`config.mk`:
```
export PLATFORM = ihp-sg13g2
export DESIGN_NAME = efpga_mae_param
export DESIGN_NICKNAME = d
export VERILOG_FILES = /design/src/rtl/efpga_mae_param.sv
export SDC_FILE = /design/constraint.sdc
export NUM_CORES = 1
export LEC_CHECK = 0
export BUFFER_PORTS_ARGS = -buffer_cell sg13g2_buf_2
export CAP_MARGIN = 20
export CORE_MARGIN = 30
export CORE_UTILIZATION = 55
export DETAILED_ROUTE_END_ITERATION = 10
export PLACE_DENSITY = 0.76
export SYNTH_ARGS = -nofsm -noshare
export SYNTH_HDL_FRONTEND = slang
export SYNTH_SLANG_ARGS = --single-unit
```
`constraint.sdc`:
```
create_clock -name CLK -period 6 [get_ports CLK]
set_input_delay 0.3 -clock CLK [delete_from_list [all_inputs] [get_ports CLK]]
set_output_delay 0.3 -clock CLK [all_outputs]
set_load 0.03 [all_outputs]
```
`src/rtl/efpga_mae_param.sv`:
```
// Parametrised DSP-column multiply-accumulate element: P = A*B, A*B+C, or P+A*B.
// Define MAE_SATURATE_EN to clamp P on post-adder overflow instead of wrapping.
module efpga_mae_param #(
  parameter int A_WIDTH   = 18,
  parameter int B_WIDTH   = 18,
  parameter int P_WIDTH   = 40,
  parameter int REG_IN    = 1,
  parameter int REG_P     = 1,
  parameter int POST_MODE = 0,
  parameter int SIGNED    = 1
) (
  input  logic               CLK,
  input  logic               ARST_N,
  input  logic [A_WIDTH-1:0] A,
  input  logic [B_WIDTH-1:0] B,
  input  logic [P_WIDTH-1:0] C,
  input  logic               A_EN,
  input  logic               B_EN,
  input  logic               C_EN,
  input  logic               A_SRST_N,
  input  logic               B_SRST_N,
  input  logic               C_SRST_N,
  input  logic               P_EN,
  input  logic               P_SRST_N,
  input  logic               ACC_LOAD,
  input  logic               IN_VALID,
  output logic               OUT_VALID,
  output logic [P_WIDTH-1:0] P,
  output logic               OVF
);

  localparam int PRW = A_WIDTH + B_WIDTH;

  if (P_WIDTH < PRW) begin : g_bad_pw
    $error("P_WIDTH must be >= A_WIDTH + B_WIDTH");
  end
  if (POST_MODE == 2 && REG_P != 1) begin : g_bad_acc
    $error("POST_MODE=2 needs REG_P=1");
  end
  if (A_WIDTH < 2 || A_WIDTH > 27 || B_WIDTH < 2 || B_WIDTH > 27) begin : g_bad_w
    $error("A_WIDTH/B_WIDTH must be 2..27");
  end

  logic [A_WIDTH-1:0] a_q, a_s;
  logic [B_WIDTH-1:0] b_q, b_s;
  logic [P_WIDTH-1:0] c_q, c_s;
  logic               v1_q, v1_s;

  always_ff @(posedge CLK or negedge ARST_N) begin
    if (!ARST_N) begin
      a_q  <= '0;
      v1_q <= 1'b0;
    end else if (!A_SRST_N) begin
      a_q  <= '0;
      v1_q <= 1'b0;
    end else if (A_EN) begin
      a_q  <= A;
      v1_q <= IN_VALID;
    end
  end

  always_ff @(posedge CLK or negedge ARST_N) begin
    if (!ARST_N)        b_q <= '0;
    else if (!B_SRST_N) b_q <= '0;
    else if (B_EN)      b_q <= B;
  end

  always_ff @(posedge CLK or negedge ARST_N) begin
    if (!ARST_N)        c_q <= '0;
    else if (!C_SRST_N) c_q <= '0;
    else if (C_EN)      c_q <= C;
  end

  // Absent input stage collapses to wires; the unused regs are trimmed.
  assign a_s  = (REG_IN != 0) ? a_q  : A;
  assign b_s  = (REG_IN != 0) ? b_q  : B;
  assign c_s  = (REG_IN != 0) ? c_q  : C;
  assign v1_s = (REG_IN != 0) ? v1_q : IN_VALID;

  logic [PRW-1:0]     a_x, b_x, prod;
  logic [P_WIDTH-1:0] prod_x, add_x, sum, res_d;
  logic [P_WIDTH:0]   sum_w;
  logic               ovf_add, ovf_d;
  logic [P_WIDTH-1:0] p_q;
  logic               ovf_q, vo_q;

  always_comb begin
    if (SIGNED != 0) begin
      a_x = PRW'($signed(a_s));
      b_x = PRW'($signed(b_s));
    end else begin
      a_x = PRW'(a_s);
      b_x = PRW'(b_s);
    end
    prod = a_x * b_x;
    if (SIGNED != 0) prod_x = P_WIDTH'($signed(prod));
    else             prod_x = P_WIDTH'(prod);
  end

  always_comb begin
    add_x = '0;
    if (POST_MODE == 1)      add_x = c_s;
    else if (POST_MODE == 2) add_x = ACC_LOAD ? c_s : p_q;
    sum_w = {1'b0, add_x} + {1'b0, prod_x};
    sum   = sum_w[P_WIDTH-1:0];
    if (POST_MODE == 0) ovf_add = 1'b0;
    else if (SIGNED != 0)
      ovf_add = (add_x[P_WIDTH-1] == prod_x[P_WIDTH-1]) &&
                (sum[P_WIDTH-1] != add_x[P_WIDTH-1]);
    else ovf_add = sum_w[P_WIDTH];
    res_d = sum;
`ifdef MAE_SATURATE_EN
    // Signed overflow direction follows the shared operand sign.
    if (ovf_add) begin
      if (SIGNED == 0)           res_d = '1;
      else if (add_x[P_WIDTH-1]) res_d = {1'b1, {(P_WIDTH-1){1'b0}}};
      else                       res_d = {1'b0, {(P_WIDTH-1){1'b1}}};
    end
`endif
    ovf_d = ((POST_MODE == 2) && ACC_LOAD) ? ovf_add : (ovf_q | ovf_add);
  end

  always_ff @(posedge CLK or negedge ARST_N) begin
    if (!ARST_N) begin
      p_q   <= '0;
      ovf_q <= 1'b0;
      vo_q  <= 1'b0;
    end else if (!P_SRST_N) begin
      p_q   <= '0;
      ovf_q <= 1'b0;
      vo_q  <= 1'b0;
    end else if (P_EN) begin
      p_q   <= res_d;
      ovf_q <= ovf_d;
      vo_q  <= v1_s;
    end
  end

  assign P         = (REG_P != 0) ? p_q   : res_d;
  assign OVF       = (REG_P != 0) ? ovf_q : ovf_add;
  assign OUT_VALID = (REG_P != 0) ? vo_q  : v1_s;

endmodule

```
# After elaboration in Yosys (flattened, before gate mapping)
# Index checks and enable logic that the tools add are counted.
[word_totals]
mem_bits_rw = 0
in_bits = 88
memories = 0
latchBits = 0
output_inout_bits = 42
regBits = 79
mem_bits_ro = 0
[classes]
n_lt_le_gt_ge = 0
n_reduce_logical = 0
mul = 1
mux = 11
n_addsub = 0
n_eq_ne = 3
div = 0
shift = 0
bitwise_logic = 0
[ops]
columns = ["operator", "count"]
rows = [
  ["$mux 40", 2],
  ["$mux 18", 4],
  ["$mul 18x18->36", 1],
  ["$ne 2x2->1 const B", 3],
  ["$mux 1", 5],
]

# Logic depth before layout (Yosys ltp)
# Gate-level depths: netlist of the first run.
[depth]
depth_word = 3
mapped_depth = 38
depth_no_buf = 31

# Worst setup path after synthesis of the first run
# No wires, ideal clock.
[synth_path]
path_kind = "register -> register"
from = "register a_q[1]"
to = "register p_q[38] (netlist: P[38])"
arrival_ps = 3923
path_stages_with_launch = 36
period_less_slack_ps = 4047
setup_time_ps = 124
setup_slack_ps = 1953
t_required_ps = 5876
n_path_buf = 4
cell_sequence = "dfrbpq_1 buf_4 and2_1 buf_1 nand3_1 buf_2 xor2_1 xnor2_1 xor2_1 nor2b_1 a21oi_1 or4_1 buf_1 nand4_1 nand4_1 xnor2_1 xnor2_1 nand2b_1 nor3_1 a221oi_1 or3_1 nand3_1 a21o_1 a221oi_1 o21ai_1 nand3_1 a21o_2 nor2b_1 a21oi_2 nor3_1 o21ai_1 a21oi_1 o21ai_1 xnor2_1 a21oi_2 nor2_2"
[synth_via]
elab_chain_len = 3
[synth_rtl]
columns = ["item", "line", "source"]
rows = [
  ["from (decl)", "44", "logic [A_WIDTH-1:0] a_q, a_s;"],
  ["from (signal assigned)", "51", "a_q <= '0;"],
  ["from (signal assigned)", "54", "a_q <= '0;"],
  ["from (signal assigned)", "57", "a_q <= A;"],
  ["$mul 18x18->36", "95", "prod = a_x * b_x;"],
  ["$mux 40", "132", "end else if (P_EN) begin"],
  ["$mux 40", "128", "end else if (!P_SRST_N) begin"],
  ["to (signal assigned)", "133", "p_q <= res_d;"],
  ["to (decl)", "84", "logic [P_WIDTH-1:0] p_q;"],
]
# No other way between the ends. The select of a mux whose other input is x is not followed.
# A chain may end at the register's enable or synchronous reset.

# Worst setup path in the final report of the first run
[layout_path]
from = "register a_q[2]"
to = "register p_q[38] (netlist: P[38])"
# The elaborated chain is that of the path after synthesis.

==> results of run 1 <==
==> power breakdown <==
group          total (mW)  switching, mW  internal [mW]
Combinational        1.05          0.641          0.408
Clock               0.600          0.197          0.402
Sequential          0.759         0.0296          0.730
==> state kept, by name, indices dropped and copies added, names as in the netlist <==
name       count
v1_q           1
a_q           18
OUT_VALID      1
b_q           18
P             36
==> area by class of cell <==
| class | count | share of cell area (%) |
|---|---|---|
| clock buffer | 17 | 2.16 |
| clock inverter | 6 | 0.0939 |
| inverter | 76 | 1.19 |
| multi-input combinational | 2653 | 79.3 |
| sequential | 74 | 10.4 |
| tie | 1 | 0.0209 |
| timing repair buffer | 305 | 6.84 |
==> synthesized netlist by cell type (all sizes together) <==
library cell / instances
a21o: 65
a21oi: 195
a221oi: 32
a22oi: 83
and2: 111
and3: 14
and4: 5
buf: 269
dfrbpq: 74
inv: 76
mux2: 36
nand2: 555
nand2b: 74
nand3: 31
nand3b: 8
nand4: 67
nor2: 225
nor2b: 54
nor3: 38
nor4: 7
o21ai: 315
or2: 65
or3: 12
or4: 3
tielo: 1
xnor2: 521
xor2: 137
==> kinds of logic (layout without fill, tap and decap cells) <==
kind of cell    Yosys count  after routing  share of synthesized area [%]
mux                      36             36                           1.87
compound gates          690            690                           19.7
xor+xnor                658            658                           27.3
buf+inv                 345            404                           10.8
simple gates           1269           1269                           29.9
flops                    74             74                           10.4
other cells               1              1                         0.0207
==> cell usage in the layout (no fill, tap or decap), drive strengths merged, types with 54 or more instances in the layout <==
cell type	netlist	routed
nand2	555	555
xnor2	521	521
buf	269	322
o21ai	315	315
nor2	225	225
a21oi	195	195
xor2	137	137
and2	111	111
a22oi	83	83
inv	76	82
dfrbpq	74	74
nand2b	74	74
nand4	67	67
or2	65	65
a21o	65	65
nor2b	54	54
==> through the flow <==
stage	instance area, um^2	power (mW)	util, %	setup slack [ps]	hold slack [ps]
2_1_floorplan	35000	1.63	-	1950	278
3_3_place_gp	34000	1.77	54.2	730	290
3_5_place_dp	34000	1.81	54.2	657	290
4_1_cts	34800	2.42	55.4	615	149
5_1_grt	34800	2.55	55.4	94.3	153
6_report	34800	2.41	55.4	587	176
==> routing by layer <==
| layer | track usage, % | up-vias | share of wire [%] |
|---|---|---|---|
| Metal5 | 0 | - | 0.17 |
| Metal4 | 0.453 | 15 | 7.0 |
| Metal3 | 14.9 | 903 | 43 |
| Metal2 | 23.7 | 8910 | 50 |
| Metal1 | - | 10274 | - |
==> critical path: cells and delay by family (launching register included) <==
family                 cells  cell delay, ps
AO/OA/AOI/OAI             16            2110
AND/OR/NAND/NOR           11            1470
buffers and inverters      4             730
XOR/XNOR                   4             710
flip-flops                 1             260
==> worst paths after layout <==
kind                             endpoint  slack (ps)      from  depth (start not counted)
worst max-delay path                P[38]         590    a_q[2]                         35
worst min-delay path               a_q[9]         180  A_SRST_N                          2
worst max register to register      P[38]         590    a_q[2]                         35
worst min register to register      P[12]         300     P[12]                          2
max in group asynchronous          a_q[2]        4680    ARST_N                          5
min in group asynchronous       OUT_VALID         260    ARST_N                          1
==> results.md, run 1 <==
* First-pass GRT wire length at roughly 110 mm
* Worst VDD drop at around 2.8 mV
* Initial antenna violation count at 0
* Worst Setup Start Kind: flip-flop
* Max Clk Rate at between 0.15 and 0.2 GHz
* Antenna viol nets, final at 0
* Worst path slowest cell: nor4_1
* Warnings from Yosys at 1
* Slew Limit Fails at 0
* Worst EP required at slightly above 6000 ps
* Number of fillers in the final layout at roughly 3700
* Max-fanout violation count at 1
* Multi-input gate area at 27600 um^2
* H-tree levels at 4
* Fin crit share at 90.2%
* Tapcells at 0
* Metal2 wire length at ~36 mm
* Non-filler cells, final at between 3000 and 4000
* Flops & latches, synth at 74
* Chip Height at around 310 um
* Sequential fraction of the synthesis area at between 10 and 15%
* DRC at 0
* CTS Buffer Depth at 2
* Routed len/inst at 23.4 um
* Vias at 20102
* Avg Vias per Cell at 6.42
* Gr ovfl total at 0
* Failing checks: fanout limit
* Static Leak at approximately 1900 nW
* Setup TNS at 0 ps
* Placer Congestion at ~0.53
* I/O Pins at 130
* Setup bufs post-CTS at 0
* Top post-synthesis cells by area: xnor2_1 22%, nand2_1 11%, dfrbpq_1 10%
* Setup crit end kind: flip-flop
* Post-DP HPWL at just over 60 mm
* Syn nets at approximately 3200
* Cell count after synthesis at about 3000
* ANT cells at 0
* Crit Path Max Fanout at 8
* CTS Sinks at 74
* Max transition margin at between 80% and 90%
* Share of layout cells above drive strength 1 at ~4.3%
* Largest area contributor in the netlist: xnor2_1
* Sequential Area at approximately 3600 um^2
* DR iter-0 viols at roughly 1400
* Metal3 Wirelength at about 31 mm
* CP arrival at around 5600 ps
* Worst Max-Slew Pin Slew at around 430 ps
* Area grow syn2layout at -0.638%
* Area of the core at around 63000 um^2
* Worst-Skew Late Latency at 300 ps
* Placed cells at 3109
* Vias in the first global route at 18351
* Fin. Hold Viols at 0
* Final wirelength at 73.2 mm
* Max_cap viols at 0
* Cell Area, Synth at approximately 35000 um^2
* Die Area at roughly 100000 um^2
* Final net count at between 3000 and 4000
* Root buffer cell: buf_8
* Initial core utilization at a little under three fifths
* Fin crit period at about 5400 ps
* Yosys top cell area share at a little over a fifth
* RSZ-0062 raised after global routing: false
* Pwr per Cell Area at 69.3 nW/um^2
* Post-CTS resize count at 0
* Hold_buf cts at 0
* Worst-path clk slew at approximately 30 ps
* Inserted Clock Buffers at 17
* IO Port Bufs at between 80 and 90
* Path type of the worst min-delay path: in -> reg
* CTS tree: built
* Gr usage total at a little under a tenth
* First-pass DRT Iterations at 5
* Distinct cells, synth at 38
* WS Path Type: reg -> reg
* Crit path top cell by count: o21ai_1
* Largest stage delay, worst path at between 400 and 500 ps
* Largest net degree at the start of global routing at 17
* Die width at around 310 um
* Final setup vio count at 0
* Row count at 66
* Setup Skew at between 5 and 6 ps
* Outcome: finished, violations left
* Avg Synthesized Cell Area at approximately 11 um^2
* DR WL Metal4 at 5.11 mm
Note: power is estimated with default switching activity, not from simulation.
==> run 2, diff against run 1 <==
--- a/config.mk
+++ b/config.mk
@@ -5,12 +5,13 @@
 export SDC_FILE = /design/constraint.sdc
 export NUM_CORES = 1
 export LEC_CHECK = 0
+export ABC_AREA = 1
 export BUFFER_PORTS_ARGS = -buffer_cell sg13g2_buf_2
 export CAP_MARGIN = 20
 export CORE_MARGIN = 30
 export CORE_UTILIZATION = 55
 export DETAILED_ROUTE_END_ITERATION = 10
-export PLACE_DENSITY = 0.76
+export PLACE_DENSITY = 0.77
 export SYNTH_ARGS = -nofsm -noshare
 export SYNTH_HDL_FRONTEND = slang
 export SYNTH_SLANG_ARGS = --single-unit
==> run 2 against run 1 <==
  * The run still ends with fanout limit unresolved
  * Final area shrank 12%
  * Final cell count shrank 9.2%
  * Utilization grew 2.0 points
  * Largest power group unchanged
==> results.md, run 2 <==
* Multi-input gate area at 23100 um^2 (-16%)
* Cell count after synthesis at 2742 (-11%)
* Share of layout cells above drive strength 1 at 6.65% (+2.3 points)
* Fin. Hold Viols at 0 (unchanged)
* IO Port Bufs at 85 (unchanged)
* Chip Height at 292 um (-6.3%)
* Slew Limit Fails at 0 (unchanged)
* Max Clk Rate at 0.230 GHz (+24%)
* Number of fillers in the final layout at 3201 (-14%)
* Static Leak at 1540 nW (-19%)
* Pint at 1.55 mW (+0.58%)
* Largest area contributor in the netlist: xnor2_1
* Yosys top cell area share at 16.2% (-5.4 points)
* Post-CTS resize count at 0 (unchanged)
* Hold_ws at 159 ps (-17.1 ps)
* Syn nets at 2830 (-10%)
* RSZ-0062 raised after global routing: false
* DRC at 0 (unchanged)
* Fin crit period at 4350 ps (-1060 ps)
* Pwr per Cell Area at 76.2 nW/um^2 (+10%)
* Final net count at 2927 (-9.0%)
* Setup TNS at 0 ps (unchanged)
* CP arrival at 4520 ps (-1070 ps)
* Routed len/inst at 20.6 um (-12%)
* CP delay by family, top: simple AND/OR/NAND/NOR gates
* Vias in the first global route at 15109 (-18%)
* Max-fanout violation count at 1 (unchanged)
* First-pass DRT Iterations at 5 (unchanged)
* Final setup vio count at 0 (unchanged)
* Avg Synthesized Cell Area at 10.8 um^2 (-4.8%)
* Post-route worst setup slack at 1650 ps (+1060 ps)
* Die Area at 85600 um^2 (-12%)
* Root buffer cell: buf_8
* Placer Congestion at 0.482 (-9.1%)
* Area grow syn2layout at 3.29%
* CTS Sinks at 74 (unchanged)
* Final wirelength at 58.5 mm (-20%)
* Sequential Area at 3630 um^2 (unchanged)
* DR iter-0 viols at 941 (-32%)
* Fin crit share at 72.5% (-18 points)
* Worst-path clk slew at 30 ps (about the same)
* Switching share of power at 33.8% (-2.2 points)
* Setup Skew at 7.26 ps (+1.77 ps)
* Worst Setup Start Kind: flip-flop
* Vias at 16152 (-20%)
* Outcome: finished, violations left
* Tapcells at 0 (unchanged)
* Worst-Skew Late Latency at 310 ps (about the same)
* Dpl ws at 1740 ps (+1080 ps)
* Psw at 0.790 mW (-8.9%)
* WS Path Type: reg -> reg
* Max_cap viols at 0 (unchanged)
* Warnings from Yosys at 1 (unchanged)
* Post-DP HPWL at 50.2 mm (-18%)
* Failing checks: fanout limit
* First-pass GRT wire length at 93.6 mm (-18%)
* Setup bufs post-CTS at 0 (unchanged)
* Top post-synthesis cells by area: xnor2_1 16%, xor2_1 15%, dfrbpq_1 12%
* Path type of the worst min-delay path: in -> reg
* Distinct cells, synth at 32 (-16%)
* Initial core utilization at 55.6% (-0.15 points)
* Largest net degree at the start of global routing at 17 (unchanged)
* H-tree levels at 4 (unchanged)
* Antenna viol nets, final at 0 (unchanged)
* Avg Vias per Cell at 5.68 (-11%)
* Hold_buf cts at 0 (unchanged)
* Worst EP required at 6170 ps (about the same)
* Die width at 292 um (-6.3%)
* Largest stage delay, worst path at 270 ps (-150 ps)
* Row count at 61 (-7.6%)
* Placed cells at 2820 (-9.3%)
* Max FFs per register at 36 (unchanged)
* Setup crit end kind: flip-flop
* Gr ovfl total at 0 (unchanged)
* ANT cells at 0 (unchanged)
* Sequential fraction of the synthesis area at 12.2% (+1.8 points)
* Inserted Clock Buffers at 17 (unchanged)
* Worst Max-Slew Pin Slew at 418 ps (-11.8 ps)
* Main synth FF type: dfrbpq_1
* Most instantiated library cell after synthesis: nand2_1
* Crit path buffers/inverters at 3 (-1)
* Combinational Power Share at 41.8% (-1.8 points)
* Commonest non-fill, non-tap cell in the layout: nand2_1
* Worst VDD drop at 2.17 mV (-21%)
* CTS tree: built
* Highest-count cells in the layout ignoring fill and taps: 498 x nand2_1, 332 x xnor2_1, 298 x xor2_1
* I/O Pins at 130 (unchanged)
* Flops & latches, synth at 74 (unchanged)
* Max transition margin at 83.3% (+0.47 points)
* Cell Area, Synth at 29700 um^2 (-15%)
* Gr usage total at 8.95% (-0.55 points)
* Crit Path Max Fanout at 8 (unchanged)
* Most frequent cells after synthesis: 498 x nand2_1, 332 x xnor2_1, 298 x xor2_1, 288 x inv_1, 222 x nor2_1
* Final Util at 57.4% (+2.0 points)
* CTS Buffer Depth at 2 (unchanged)
* Area of the core at 53500 um^2 (-15%)
* Clock power frac at 25.3% (+0.4 points)
* Worst path slowest cell: dfrbpq_1
* Flop pwr share at 32.9% (+1.4 points)
* Initial antenna violation count at 0 (unchanged)
* Non-filler cells, final at 2843 (-9.2%)
* Crit path top cell by count: nand2_2
==> run 2: path summary, 6_finish.rpt <==
kind | depth (start not counted) | from | end | slack (ps)
max | 40 | a_q[4] | P[25] | 1650
min | 3 | B[16] | b_q[16] | 160
max reg2reg | 40 | a_q[4] | P[25] | 1650
min reg2reg | 2 | P[9] | P[9] | 290
max in group asynchronous | 4 | ARST_N | b_q[16] | 4870
min in group asynchronous | 1 | ARST_N | P[25] | 250
==> run 2: metrics by stage <==
step | cell area, um^2 | power [mW]
floorplan | 29700 | 1.58
global placement | 29900 | 1.73
detailed placement | 29900 | 1.75
CTS | 30700 | 2.35
global route | 30700 | 2.48
finish | 30700 | 2.34
==> run 2: area by class of cell <==
cell class	instances	share of cell area, %
sequential	74	11.8
clock inverter	6	0.106
inverter	292	5.21
timing repair buffer	195	5.11
tie	1	0.0236
clock buffer	17	2.44
multi-input combinational	2258	75.3
==> run 2: metal layers <==
| layer | part of all wire (%) | GRT usage, % | routed length [um] | vias to the layer above |
|---|---|---|---|---|
| Metal1 | - | - | - | 8730 |
| Metal2 | 58 | 24.9 | 33800 | 6879 |
| Metal4 | 6.9 | 0.434 | 4020 | 2 |
| Metal5 | 0.046 | 0 | 27 | - |
| Metal3 | 35 | 11.9 | 20600 | 541 |
==> run 2: power groups by stage <==
stage	clock (mW)	sequential [mW]	combinational (mW)
2_1_floorplan	0	0.798	0.779
3_3_place_gp	0	0.776	0.950
3_5_place_dp	0	0.776	0.976
4_1_cts	0.602	0.771	0.981
5_1_grt	0.620	0.775	1.08
6_report	0.592	0.770	0.978
==> run 2: worst reg2reg max path, delay by kind of cell (launching register included) <==
family                 cells  stage delay [ps]
flip-flops                 1              270
AO/OA/AOI/OAI              7              830
XOR/XNOR                   4              550
buffers and inverters      3              490
AND/OR/NAND/NOR           26             2080
==> run 2: kinds of logic (layout without fill, tap and decap cells) <==
group,Yosys count,in the layout,share of synthesized area [%]
flip-flops,74,74,12.2
buffers and inverters,409,510,10.0
XOR/XNOR,630,630,30.8
other,1,1,0.0244
AO/OA/AOI/OAI,437,437,14.5
AND/OR/NAND/NOR,1191,1191,32.5
